--- src/rtl/elevator_pkg.sv ---
// Shared types and defaults for the elevator controller slice.
// Holds the FSM state encoding and the floor-index width derivation.
package elevator_pkg;

   localparam int unsigned FLOORS_DEF     = 8;
   localparam int unsigned DOOR_STEPS_DEF = 3;

   typedef enum logic [1:0] {
      StIdle,
      StMoveUp,
      StMoveDown,
      StDoor
   } state_e;

   // Floor index width; never narrower than one bit.
   function automatic int unsigned floor_w(input int unsigned floors);
      return (floors > 1) ? $clog2(floors) : 1;
   endfunction

endpackage

--- src/rtl/elevator_step_edge.sv ---
// Synchronises the slow step clock into clk and emits a one-clk pulse per rising edge.
// A pulse is only produced once step_clk has been seen low since reset.
module elevator_step_edge (
   input  logic clk,
   input  logic rst,
   input  logic step_clk,
   output logic step_pulse
);

   logic r_sync;
   logic r_prev;
   logic r_valid;
   logic r_armed;
   logic r_pulse;

   always_ff @(posedge clk) begin
      if (rst) begin
         r_sync  <= 1'b0;
         r_prev  <= 1'b0;
         r_valid <= 1'b0;
         r_armed <= 1'b0;
         r_pulse <= 1'b0;
      end else begin
         r_sync  <= step_clk;
         r_prev  <= r_sync;
         r_valid <= 1'b1;
         // r_sync only holds a real sample once r_valid is set, so a level held
         // high across reset release never looks like a fresh edge.
         r_armed <= r_armed | (r_valid & ~r_sync);
         r_pulse <= r_sync & ~r_prev & r_armed;
      end
   end

   assign step_pulse = r_pulse;

endmodule

--- src/rtl/elevator_ctrl.sv ---
// SCAN elevator controller: latches floor calls and moves one floor per step event,
// holding the door open for DOOR_STEPS steps at each served floor.
module elevator_ctrl
   import elevator_pkg::*;
#(
   parameter int unsigned  FLOORS     = FLOORS_DEF,
   parameter int unsigned  DOOR_STEPS = DOOR_STEPS_DEF,
   localparam int unsigned FLOOR_W    = floor_w(FLOORS)
) (
   input  logic               clk,
   input  logic               rst,
   input  logic               step_clk,
   input  logic [FLOORS-1:0]  call_req,
   output logic [FLOOR_W-1:0] floor,
   output logic               moving,
   output logic               dir_up,
   output logic               door_open,
   output logic [FLOORS-1:0]  pending
);

   localparam int unsigned CNT_W = (DOOR_STEPS > 0) ? $clog2(DOOR_STEPS + 1) : 1;

   state_e               r_state;
   logic [FLOOR_W-1:0]   r_floor;
   logic                 r_moving;
   logic                 r_dir_up;
   logic                 r_door_open;
   logic [FLOORS-1:0]    r_pending;
   logic [CNT_W-1:0]     r_door_cnt;

   logic                 w_step;
   logic [FLOORS-1:0]    w_above_mask;
   logic [FLOORS-1:0]    w_below_mask;
   logic [FLOORS-1:0]    w_here_mask;
   logic [FLOORS-1:0]    w_hold_mask;
   logic [FLOORS-1:0]    w_clr_mask;
   logic                 w_any_above;
   logic                 w_any_below;
   logic                 w_here_pend;
   logic                 w_up_pend;
   logic                 w_dn_pend;
   logic                 w_door_call;
   logic                 w_door_done;
   logic [FLOOR_W-1:0]   w_floor_up;
   logic [FLOOR_W-1:0]   w_floor_dn;

   elevator_step_edge u_step_edge (
      .clk        (clk),
      .rst        (rst),
      .step_clk   (step_clk),
      .step_pulse (w_step)
   );

   always_comb begin
      w_above_mask = '0;
      w_below_mask = '0;
      w_here_mask  = '0;
      for (int i = 0; i < int'(FLOORS); i++) begin
         w_above_mask[i] = (i > int'(r_floor));
         w_below_mask[i] = (i < int'(r_floor));
         w_here_mask[i]  = (i == int'(r_floor));
      end
   end

   assign w_any_above = |(r_pending & w_above_mask);
   assign w_any_below = |(r_pending & w_below_mask);
   assign w_here_pend = |(r_pending & w_here_mask);
   assign w_up_pend   = |(r_pending & (w_here_mask << 1));
   assign w_dn_pend   = |(r_pending & (w_here_mask >> 1));
   assign w_floor_up  = r_floor + FLOOR_W'(1);
   assign w_floor_dn  = r_floor - FLOOR_W'(1);
   assign w_hold_mask = (r_state == StDoor) ? w_here_mask : '0;
   assign w_door_call = |(call_req & w_hold_mask);
   assign w_door_done = (r_door_cnt <= CNT_W'(1));

   // Service clears; a call to the open-door floor is absorbed by w_hold_mask instead.
   always_comb begin
      w_clr_mask = '0;
      if (w_step) begin
         case (r_state)
            StIdle:     if (w_here_pend) w_clr_mask = w_here_mask;
            StMoveUp:   if (w_up_pend)   w_clr_mask = w_here_mask << 1;
            StMoveDown: if (w_dn_pend)   w_clr_mask = w_here_mask >> 1;
            default:    ;
         endcase
      end
   end

   always_ff @(posedge clk) begin
      if (rst) begin
         r_state     <= StIdle;
         r_floor     <= '0;
         r_moving    <= 1'b0;
         r_dir_up    <= 1'b1;
         r_door_open <= 1'b0;
         r_pending   <= '0;
         r_door_cnt  <= '0;
      end else begin
         r_pending <= (r_pending & ~w_clr_mask) | (call_req & ~w_hold_mask);
         if (w_door_call) begin
            r_door_cnt <= CNT_W'(DOOR_STEPS);
         end else if (w_step) begin
            case (r_state)
               StIdle: begin
                  if (w_here_pend) begin
                     r_state     <= StDoor;
                     r_door_open <= 1'b1;
                     r_door_cnt  <= CNT_W'(DOOR_STEPS);
                  end else if (w_any_above) begin
                     r_state  <= StMoveUp;
                     r_moving <= 1'b1;
                     r_dir_up <= 1'b1;
                  end else if (w_any_below) begin
                     r_state  <= StMoveDown;
                     r_moving <= 1'b1;
                     r_dir_up <= 1'b0;
                  end
               end
               StMoveUp: begin
                  if (!w_any_above) begin
                     r_state  <= StIdle;
                     r_moving <= 1'b0;
                  end else begin
                     r_floor <= w_floor_up;
                     if (w_up_pend) begin
                        r_state     <= StDoor;
                        r_moving    <= 1'b0;
                        r_door_open <= 1'b1;
                        r_door_cnt  <= CNT_W'(DOOR_STEPS);
                     end
                  end
               end
               StMoveDown: begin
                  if (!w_any_below) begin
                     r_state  <= StIdle;
                     r_moving <= 1'b0;
                  end else begin
                     r_floor <= w_floor_dn;
                     if (w_dn_pend) begin
                        r_state     <= StDoor;
                        r_moving    <= 1'b0;
                        r_door_open <= 1'b1;
                        r_door_cnt  <= CNT_W'(DOOR_STEPS);
                     end
                  end
               end
               StDoor: begin
                  if (!w_door_done) begin
                     r_door_cnt <= r_door_cnt - CNT_W'(1);
                  end else begin
                     r_door_cnt  <= '0;
                     r_door_open <= 1'b0;
                     // SCAN: keep heading the same way while calls remain ahead.
                     if (r_dir_up && w_any_above) begin
                        r_state  <= StMoveUp;
                        r_moving <= 1'b1;
                     end else if (!r_dir_up && w_any_below) begin
                        r_state  <= StMoveDown;
                        r_moving <= 1'b1;
                     end else if (w_any_below) begin
                        r_state  <= StMoveDown;
                        r_moving <= 1'b1;
                        r_dir_up <= 1'b0;
                     end else if (w_any_above) begin
                        r_state  <= StMoveUp;
                        r_moving <= 1'b1;
                        r_dir_up <= 1'b1;
                     end else begin
                        r_state <= StIdle;
                     end
                  end
               end
               default: r_state <= StIdle;
            endcase
         end
      end
   end

   assign floor     = r_floor;
   assign moving    = r_moving;
   assign dir_up    = r_dir_up;
   assign door_open = r_door_open;
   assign pending   = r_pending;

endmodule

--- config.mk ---
export PLATFORM = ihp-sg13g2
export DESIGN_NAME = elevator_ctrl
export DESIGN_NICKNAME = d
export VERILOG_FILES = /design/src/rtl/elevator_pkg.sv /design/src/rtl/elevator_step_edge.sv /design/src/rtl/elevator_ctrl.sv
export SDC_FILE = /design/constraint.sdc
export NUM_CORES = 1
export LEC_CHECK = 0
export BUFFER_PORTS_ARGS = -buffer_cell sg13g2_buf_1
export CAP_MARGIN = 15
export CELL_PAD_IN_SITES_DETAIL_PLACEMENT = 0
export CELL_PAD_IN_SITES_GLOBAL_PLACEMENT = 1
export CORE_UTILIZATION = 40
export CTS_CLUSTER_DIAMETER = 120
export DETAILED_ROUTE_END_ITERATION = 8
export GPL_ROUTABILITY_DRIVEN = 0
export PLACE_DENSITY_LB_ADDON = 0.1
export SLEW_MARGIN = 0
export SYNTH_ARGS = -nofsm -noshare
export SYNTH_HDL_FRONTEND = slang
export SYNTH_HIERARCHICAL = 1
export SYNTH_SLANG_ARGS = --single-unit
export TNS_END_PERCENT = 20
--- constraint.sdc ---
create_clock -name clk -period 1.7 [get_ports clk]
set_clock_uncertainty 0.15 [all_clocks]
set_input_delay 0.255 -clock clk [delete_from_list [all_inputs] [get_ports clk]]
set_output_delay 0.255 -clock clk [all_outputs]
set_load 0.05 [all_outputs]
==> impl_metrics.toml, run 1 <==
[synth]
ys_ff_latch = 23
yosysTopAreaCell = "dfrbpq_1"
synth_cells = 234
synth_area_leaders = "dfrbpq_1 (34%), o21ai_1 (8.3%), a21oi_1 (6.9%), nor2_1 (4.9%), nand2_1 (4.6%)"
yosys.area.top_type_share_pct = 34.3
synth_area_um2 = 3290
synth_most_common_cell = "o21ai_1"
yosys_warnings = 4
yosys-top-cells-count = "o21ai_1 (30), a21oi_1 (25), dfrbpq_1 (23), nor2_1 (22), nand2_1 (21)"
ys_types = 35
syn_avg_cell_area_um2 = 14.0
synth-main-ff-cell = "dfrbpq_1"
yosysSeqAreaShare_pct = 34.3

[routing]
vias_per_cell = 6.07
drt_iter0_drc = 108
remaining_drc_errors = 0
wire_per_inst_um = 23.8
wirelength_um = 7360
ant_nets = 0
detail_route.first_pass.iterations = 4
vias = 1876

[grt]
overflow = 0
grt_pass1_wl_um = 12200
antenna_found_initial = 0
use_metal3_pct = 11.7
track_usage_pct = 6.90
metal2_usage_pct = 16.5
grt-busiest-layer = "Metal2"
grt_max_degree = 9
first_global_vias = 1930
grtUsagemetal4_pct = 0

[layout]
fin_cells = 309
drive_gt1_share_pct = 7.77
antenna-diode-count = 0
num-nets-final = 321
synthToLayoutAreaGrowth_pct = 15.6
nFillCells = 499

[placement]
dpl.hpwl_um = 6040
dp_slack_ps = 41.2
io_buffer_count = 24
place_inst = 303

[clock_network]
cts_buffers = 5
cts_tree = "built"
ctsLongestPathBuffers = 2
cts_root_buffer = "buf_4"
path_clk_slew_ps = 40
htreeDepth = 2
cts_sinks = 23
clock_latency_ps = 190

[sta]
fin_crit_sh_pct = 93.3
drv_slew = 0
fin_ws_ps = 114
final_hold_viol_count = 0
slew_headroom_pct = 89.6
final.min_clock_period_ps = 1590
worst_pin_slew_ps = 261
rsz0062_at_grt = "yes"
setup_viol = 0
drv_fanout = 0
max_freq_mhz = 631

[critical_path]
crit_path_top_delay_cell = "dfrbpq_2"
crit_start = "floor[1]"
cpPeakStageDelay_ps = 230
endpoint_kind = "flip-flop"
cp_max_fo = 7
reg2reg_from = "floor[1]"
path_class = "flip-flop to flip-flop"
crit_arrival_ps = 1500
path_cells = "buf_4, mux4_1, nor2_1, a221oi_1, or3_1, and2_1, o21ai_1, nand4_1"
crit_required_ps = 1610
start_kind = "flip-flop"

[run]
maxCapViolCount = 0

[hold_path]
min-delay-start = "step_clk"
hold_path_class = "primary input to flip-flop"

[die]
io_pins = 25
coreArea_um2 = 7850
die_area_um2 = 15800
core.rowCount = 23
die_y_um = 126
initial_core_util_pct = 41.9
n_tap_cell = 0
die_w_um = 126

[power]
leakage_nw = 262
peakVddDrop_v = 0.00374
powerDensity_nw_per_um2 = 292
p_total_mw = 1.11

[run_status]
status = "finished clean"
==> layout by cell type (no fill, tap or decap) <==
cell,instances
or4_1,3
or2_1,2
inv_1,11
dfrbpq_1,20
buf_8,3
nand2_2,3
nor2_1,22
and3_1,1
nand3_1,6
a22oi_1,9
a221oi_1,4
xnor2_1,1
buf_4,6
inv_2,2
nor4_2,1
nor3_1,9
nand2_1,20
and2_1,8
a21oi_1,25
nand4_1,3
dfrbpq_2,3
nor4_1,5
buf_2,4
nor3_2,1
nand2b_1,8
nand2b_2,1
o21ai_1,30
buf_1,53
a21o_1,5
or3_1,3
tiehi,23
nor2b_1,5
mux2_1,6
mux4_1,2
xor2_1,1
==> kinds of logic after synthesis <==
logic type,synth area share [%]
simple gates,27.8
other cells,0.442
buf+inv,9.16
compound gates,21.8
mux,5.63
flops,34.3
xor+xnor,0.883
==> layout make-up <==
class                           instances  area [um^2]  area share, %
Timing Repair Buffer                   61          506           13.3
Clock buffer                            5         72.6           1.91
Inverter                               12         68.9           1.81
Sequential cell                        23         1130           29.8
Multi-Input combinational cell        184         1850           48.6
Tie cell                               23          167           4.39
Clock inverter                          1         5.44          0.143
==> final timing paths <==
path	endpoint	slack, ps	cells past startpoint
max reg2reg	dir_up	110	8
min	u_step_edge/r_sync	50	2
max	dir_up	110	8
min reg2reg	u_step_edge/step_pulse	90	1
==> critical path: cells and delay by family, from the launching register on <==
kind	cells	cell delay, ps
AOI/OAI and AO/OA	2	180
buffers and inverters	1	140
muxes	1	230
and+or+nand+nor	4	520
DFF	1	230
==> per-stage QoR <==
step	hold slack, ps	TNS, ps	instance area (um^2)	util (%)
after floorplan	77.8	0	3440	-
after global placement	79.3	0	3710	47.3
after detailed placement	82.4	0	3710	47.3
after CTS	43.4	0	3790	48.3
after global routing	39.2	-15.1	3800	48.5
final	53.9	0	3800	48.5
==> power breakdown <==
part / total [mW] / internal (mW) / switching, mW
logic: 0.115 / 0.0388 / 0.0765
registers: 0.764 / 0.746 / 0.0179
clock network: 0.232 / 0.110 / 0.121
==> registers in the layout, indices dropped and copies added, names as in the netlist, 2 cells and up <==
signal      count
pending         8
floor           3
r_door_cnt      2
r_state         2
==> layer usage <==
metal | vias up | routed length [um] | share of wire (%)
Metal3 | 34 | 3520 | 48
Metal5 | - | 0 | 0
Metal1 | 976 | - | -
Metal2 | 866 | 3660 | 50
Metal4 | 0 | 175 | 2.4
==> repair_timing <==
item,CTS,global route
hold buffers,0,0
setup buffers,0,0
setup endpoints to repair,0,9
resized for setup,0,5
Note: power is estimated with default switching activity, not from simulation.
==> inputs of run 2 (changes only) <==
--- a/config.mk
+++ b/config.mk
@@ -14,9 +14,9 @@
 export DETAILED_ROUTE_END_ITERATION = 8
 export GPL_ROUTABILITY_DRIVEN = 0
 export PLACE_DENSITY_LB_ADDON = 0.1
+export RECOVER_POWER = 25
 export SLEW_MARGIN = 0
 export SYNTH_ARGS = -nofsm -noshare
 export SYNTH_HDL_FRONTEND = slang
 export SYNTH_HIERARCHICAL = 1
 export SYNTH_SLANG_ARGS = --single-unit
-export TNS_END_PERCENT = 20
==> impl_metrics.toml, run 2 (synthesis results as in run 1) <==
[grt]
overflow = 0
grt_pass1_wl_um = 12200
antenna_found_initial = 0
grt_max_degree = 9
first_global_vias = 1930
track_usage_pct = 6.90

[clock_network]
cts_hold_buf = 0
ctsLongestPathBuffers = 2
cts_root_buffer = "buf_4"
path_clk_slew_ps = 50
cts_sinks = 23
cts_tree = "built"
htreeDepth = 2
clock_latency_ps = 190
cts_buffers = 5
postCtsSetupBuffers = 0

[critical_path]
cp_max_fo = 7
endpoint_kind = "flip-flop"
r2r_end = "r_door_cnt[0]"
cpPeakStageDelay_ps = 250
cp.buffers_inverters = 3
critPathMostFrequentCell = "a21oi_1"
ff2ff_setup_slack_ps = 130
crit_path_top_delay_cell = "or4_1"
path_class = "flip-flop to flip-flop"
crit_arrival_ps = 1490
path_cells = "buf_8, buf_1, inv_1, a21oi_1, a22oi_1, a21oi_1, or4_1, a21o_1, a21oi_1"
crit_required_ps = 1620
reg2reg_from = "floor[0]"
ff2ff_path_depth = 9
crit_family = "compound AO/OA/AOI/OAI gates"
start_kind = "flip-flop"

[power]
peakVddDrop_v = 0.00374
p_total_mw = 1.11
leakage_nw = 262
powerDensity_nw_per_um2 = 292

[sta]
worst_pin_slew_ps = 261
max_freq_mhz = 636
final.min_clock_period_ps = 1570
setup_viol = 0
drv_fanout = 0
timing.hold.ws_ps = 54.1
slew_headroom_pct = 89.6
final_hold_viol_count = 0
drv_slew = 0
rsz0062_at_grt = "no"
tns_ps = 0
fin_crit_sh_pct = 92.4

[routing]
metal4_length_um = 211
wirelength_um = 7350
wl_metal2_um = 3610
detail_route.first_pass.iterations = 4
vias_per_cell = 6.09
ant_nets = 0
drt_iter0_drc = 108
vias = 1883
remaining_drc_errors = 0
wire_per_inst_um = 23.8
wl_metal3_um = 3530

[layout]
final_cell_mix = "buf_1 (53), o21ai_1 (30), a21oi_1 (25)"
antenna-diode-count = 0
drive_gt1_share_pct = 7.44
largest_register_ffs = 8
synthToLayoutAreaGrowth_pct = 15.6
num-nets-final = 321
final_common_cell = "buf_1"

[hold_path]
min-delay-start = "step_clk"
min_path_cells = 2
hold_path_class = "primary input to flip-flop"
min_to = "u_step_edge/r_sync"

[die]
die_w_um = 126
initial_core_util_pct = 41.9
io_pins = 25
coreArea_um2 = 7850
core.rowCount = 23
die_area_um2 = 15800
die_y_um = 126
n_tap_cell = 0

[run_status]
status = "finished clean"

[run]
maxCapViolCount = 0

[placement]
io_buffer_count = 24
dpl.hpwl_um = 6040
run 2: cell count changes in the layout (fill, tap and decap cells not counted):
cell    previous run  this run
nor4_2             1         0
buf_4              6         5
nor4_1             5         6
buf_8              3         4
run 2: timing repair:
action,in CTS,in global routing
hold endpoints to repair,0,0
gates resized for setup,0,6
endpoints found under the setup margin,0,9
run 2: final cells by class:
cell class | count | area, um^2
clock buffer | 5 | 72.6
clock inverter | 1 | 5.44
fill | 501 | 4050
inverter | 12 | 68.9
multi-input combinational | 184 | 1840
sequential | 23 | 1130
tie | 23 | 167
timing repair buffer | 61 | 515
run 2: worst max path at each step:
stage / cells after the start / slack [ps] / start / to
2_1_floorplan: 9 / 30 / floor[1] / r_state[1]
3_3_place_gp: 8 / 40 / floor[1] / dir_up
3_5_place_dp: 8 / 40 / floor[1] / dir_up
4_1_cts: 8 / 20 / floor[1] / dir_up
5_1_grt: 8 / 2 / floor[1] / r_door_cnt[0]
6_report: 9 / 130 / floor[0] / r_door_cnt[0]
run 2: stage by stage:
| step | util, % | std cells | worst slack [ps] | area [um^2] |
|---|---|---|---|---|
| 2_1_floorplan | - | 255 | 32.5 | 3440 |
| 3_3_place_gp | 47.3 | 303 | 41.3 | 3710 |
| 3_5_place_dp | 47.3 | 303 | 41.2 | 3710 |
| 4_1_cts | 48.3 | 309 | 24.5 | 3790 |
| 5_1_grt | 48.4 | 309 | 1.63 | 3800 |
| 6_report | 48.4 | 309 | 128 | 3800 |
run 2: metal layers:
layer	share of wire (%)	track usage, %	up-vias
Metal4	2.9	0	0
Metal5	0	0	-
Metal3	48	11.7	37
Metal2	49	16.5	868
Metal1	-	-	978
run 2: report_power, final:
| group | internal, mW | total (mW) | switching, mW |
|---|---|---|---|
| clock | 0.110 | 0.232 | 0.121 |
| combinational | 0.0387 | 0.115 | 0.0760 |
| sequential | 0.746 | 0.764 | 0.0179 |
==> inputs of run 3 (changes only) <==
--- a/config.mk
+++ b/config.mk
@@ -5,6 +5,7 @@
 export SDC_FILE = /design/constraint.sdc
 export NUM_CORES = 1
 export LEC_CHECK = 0
+export ABC_AREA = 1
 export BUFFER_PORTS_ARGS = -buffer_cell sg13g2_buf_1
 export CAP_MARGIN = 15
 export CELL_PAD_IN_SITES_DETAIL_PLACEMENT = 0
==> impl_metrics.toml, run 3 <==
[run_status]
status = "finished clean"

[clock_network]
ctsLongestPathBuffers = 2
cts_hold_buf = 0
path_clk_slew_ps = 50
htreeDepth = 2
cts_sinks = 23
clock_latency_ps = 200
cts_root_buffer = "buf_4"
cts_buffers = 5
cts_tree = "built"

[critical_path]
crit_start = "floor[0]"
start_kind = "flip-flop"
cpPeakStageDelay_ps = 220
r2r_end = "r_state[1]"
crit_family = "simple AND/OR/NAND/NOR gates"
ff2ff_setup_slack_ps = 90
cp_max_fo = 8
crit_path_top_delay_cell = "dfrbpq_1"
crit_required_ps = 1640
crit_arrival_ps = 1550
cp.buffers_inverters = 4
path_cells = "buf_8, buf_1, nand3_1, buf_4, nand2_2, nand2_2, nor2_2, nand2_2, nand2_1, o21ai_1, buf_1, nor3_1, nand2_1, nor2b_1"
ff2ff_path_depth = 14
critPathMostFrequentCell = "nand2_2"
reg2reg_from = "floor[0]"
endpoint_kind = "flip-flop"
path_class = "flip-flop to flip-flop"

[sta]
fin_crit_sh_pct = 94.6
slew_headroom_pct = 90.3
max_freq_mhz = 622
final.min_clock_period_ps = 1610
final_hold_viol_count = 0
drv_slew = 0
drv_fanout = 0
timing.hold.ws_ps = 59.1
worst_pin_slew_ps = 244
setup_viol = 0

[layout]
synthToLayoutAreaGrowth_pct = 16.1
final_cell_mix = "nand2_1 (70), buf_1 (50), nand3_1 (37)"
num-nets-final = 399
fin_cells = 387
antenna-diode-count = 0
final_common_cell = "nand2_1"
drive_gt1_share_pct = 12.9
largest_register_ffs = 8

[synth]
syn_avg_cell_area_um2 = 11.5
ys_ff_latch = 23
synth-main-ff-cell = "dfrbpq_1"
yosys.area.top_type_share_pct = 31.6
muxShareOfSynthArea_pct = 0
yosysTopAreaCell = "dfrbpq_1"
yosys-top-cells-count = "nand2_1 (73), nor2_1 (38), nand3_1 (37), inv_1 (32), dfrbpq_1 (23)"
synth_area_leaders = "dfrbpq_1 (32%), nand2_1 (15%), nand3_1 (9.4%), nor2_1 (7.7%), o21ai_1 (5.3%)"
synth_area_um2 = 3560
synth_compound_area_share_pct = 13.2
yosysSeqAreaShare_pct = 31.6
synth_most_common_cell = "nand2_1"
yosys_warnings = 4
synth-simple-area-share_pct = 44.6
synth_cells = 310
synth_comb_area_leader = "simple AND/OR/NAND/NOR gates"
ys_types = 25
synth-xor-area-share_pct = 0.407

[grt]
track_usage_pct = 6.98
antenna_found_initial = 0
grt_pass1_wl_um = 12800
grt_max_degree = 9
overflow = 0
first_global_vias = 2128

[run]
maxCapViolCount = 0

[routing]
wire_per_inst_um = 21.0
vias_per_cell = 5.61
remaining_drc_errors = 0
detail_route.first_pass.iterations = 4
metal4_length_um = 611
wl_metal2_um = 4080
wirelength_um = 8110
vias = 2170
wl_metal3_um = 3370
ant_nets = 0
drt_iter0_drc = 147

[power]
netSwitchingFraction_pct = 21.2
powerDensity_nw_per_um2 = 274
clockPowerShare_pct = 21.9
switchingPower_uw = 240
leakage_nw = 281
p_int_uw = 894
power_frac_comb_pct = 10.9
p_seq_share_pct = 67.1
peakVddDrop_v = 0.00384

[die]
die_w_um = 129
io_pins = 25
initial_core_util_pct = 41.8
die_y_um = 129
core.rowCount = 24
n_tap_cell = 0
die_area_um2 = 16700
coreArea_um2 = 8530

[hold_path]
min_path_cells = 2
min_to = "u_step_edge/r_sync"
min-delay-start = "step_clk"
hold_path_class = "primary input to flip-flop"

[placement]
io_buffer_count = 24
place_inst = 372
dpl.hpwl_um = 6510
-- run 3: routing by layer --
metal | up-vias | track usage [%] | share of wire (%)
Metal5 | - | 0 | 0.60
Metal4 | 4 | 0.0572 | 7.5
Metal3 | 95 | 10.6 | 42
Metal2 | 926 | 18.1 | 50
Metal1 | 1145 | - | -
-- run 3: cells by family (layout without fill, tap and decap cells) --
kind of cell              count (synthesis)  count (layout)
other                                     2              23
AOI/OAI and AO/OA                        49              49
xor gates and xnor gates                  1               1
and+or+nand+nor                         190             190
buffers and inverters                    45             101
DFF                                      23              23
-- run 3: power by group through the flow --
stage | Clock, mW | Combinational [mW] | Sequential (mW)
2_1_floorplan | 0 | 0.0642 | 0.790
3_3_place_gp | 0 | 0.124 | 0.772
3_5_place_dp | 0 | 0.123 | 0.772
4_1_cts | 0.263 | 0.123 | 0.761
5_1_grt | 0.281 | 0.139 | 0.762
6_report | 0.249 | 0.124 | 0.762
-- run 3: how the worst max path moves through the flow --
stage	cells after the start	slack, ps	end
3_3_place_gp	12	50	floor[1]
2_1_floorplan	13	100	r_state[1]
3_5_place_dp	13	50	r_state[1]
5_1_grt	15	-20	dir_up
4_1_cts	13	20	r_state[1]
6_report	14	90	r_state[1]
-- run 3: cell type report --
| type | count | area (um^2) |
|---|---|---|
| multi-input cells | 240 | 2090 |
| inverters | 38 | 225 |
| tie cells | 23 | 167 |
| flip-flops and latches | 23 | 1130 |
| clock inverters | 1 | 5.44 |
| fillers | 575 | 4400 |
| repair buffers | 57 | 452 |
| clock buffers | 5 | 72.6 |
-- run 3: timing repair --
action	4_1_cts	5_1_grt
endpoints found under the setup margin	0	10
setup buffers	0	9
resized for setup	0	14
-- run 3: stage by stage --
| stage | cell area (um^2) | setup TNS, ps | total power [mW] | util (%) | setup slack, ps |
|---|---|---|---|---|---|
| floorplan | 3720 | 0 | 0.854 | - | 99.0 |
| global placement | 3960 | 0 | 0.895 | 46.4 | 52.2 |
| CTS | 4040 | 0 | 1.15 | 47.3 | 17.2 |
| global route | 4140 | -31.0 | 1.18 | 48.5 | -15.9 |
| detailed placement | 3960 | 0 | 0.895 | 46.4 | 49.4 |
| finish | 4140 | 0 | 1.13 | 48.5 | 91.7 |
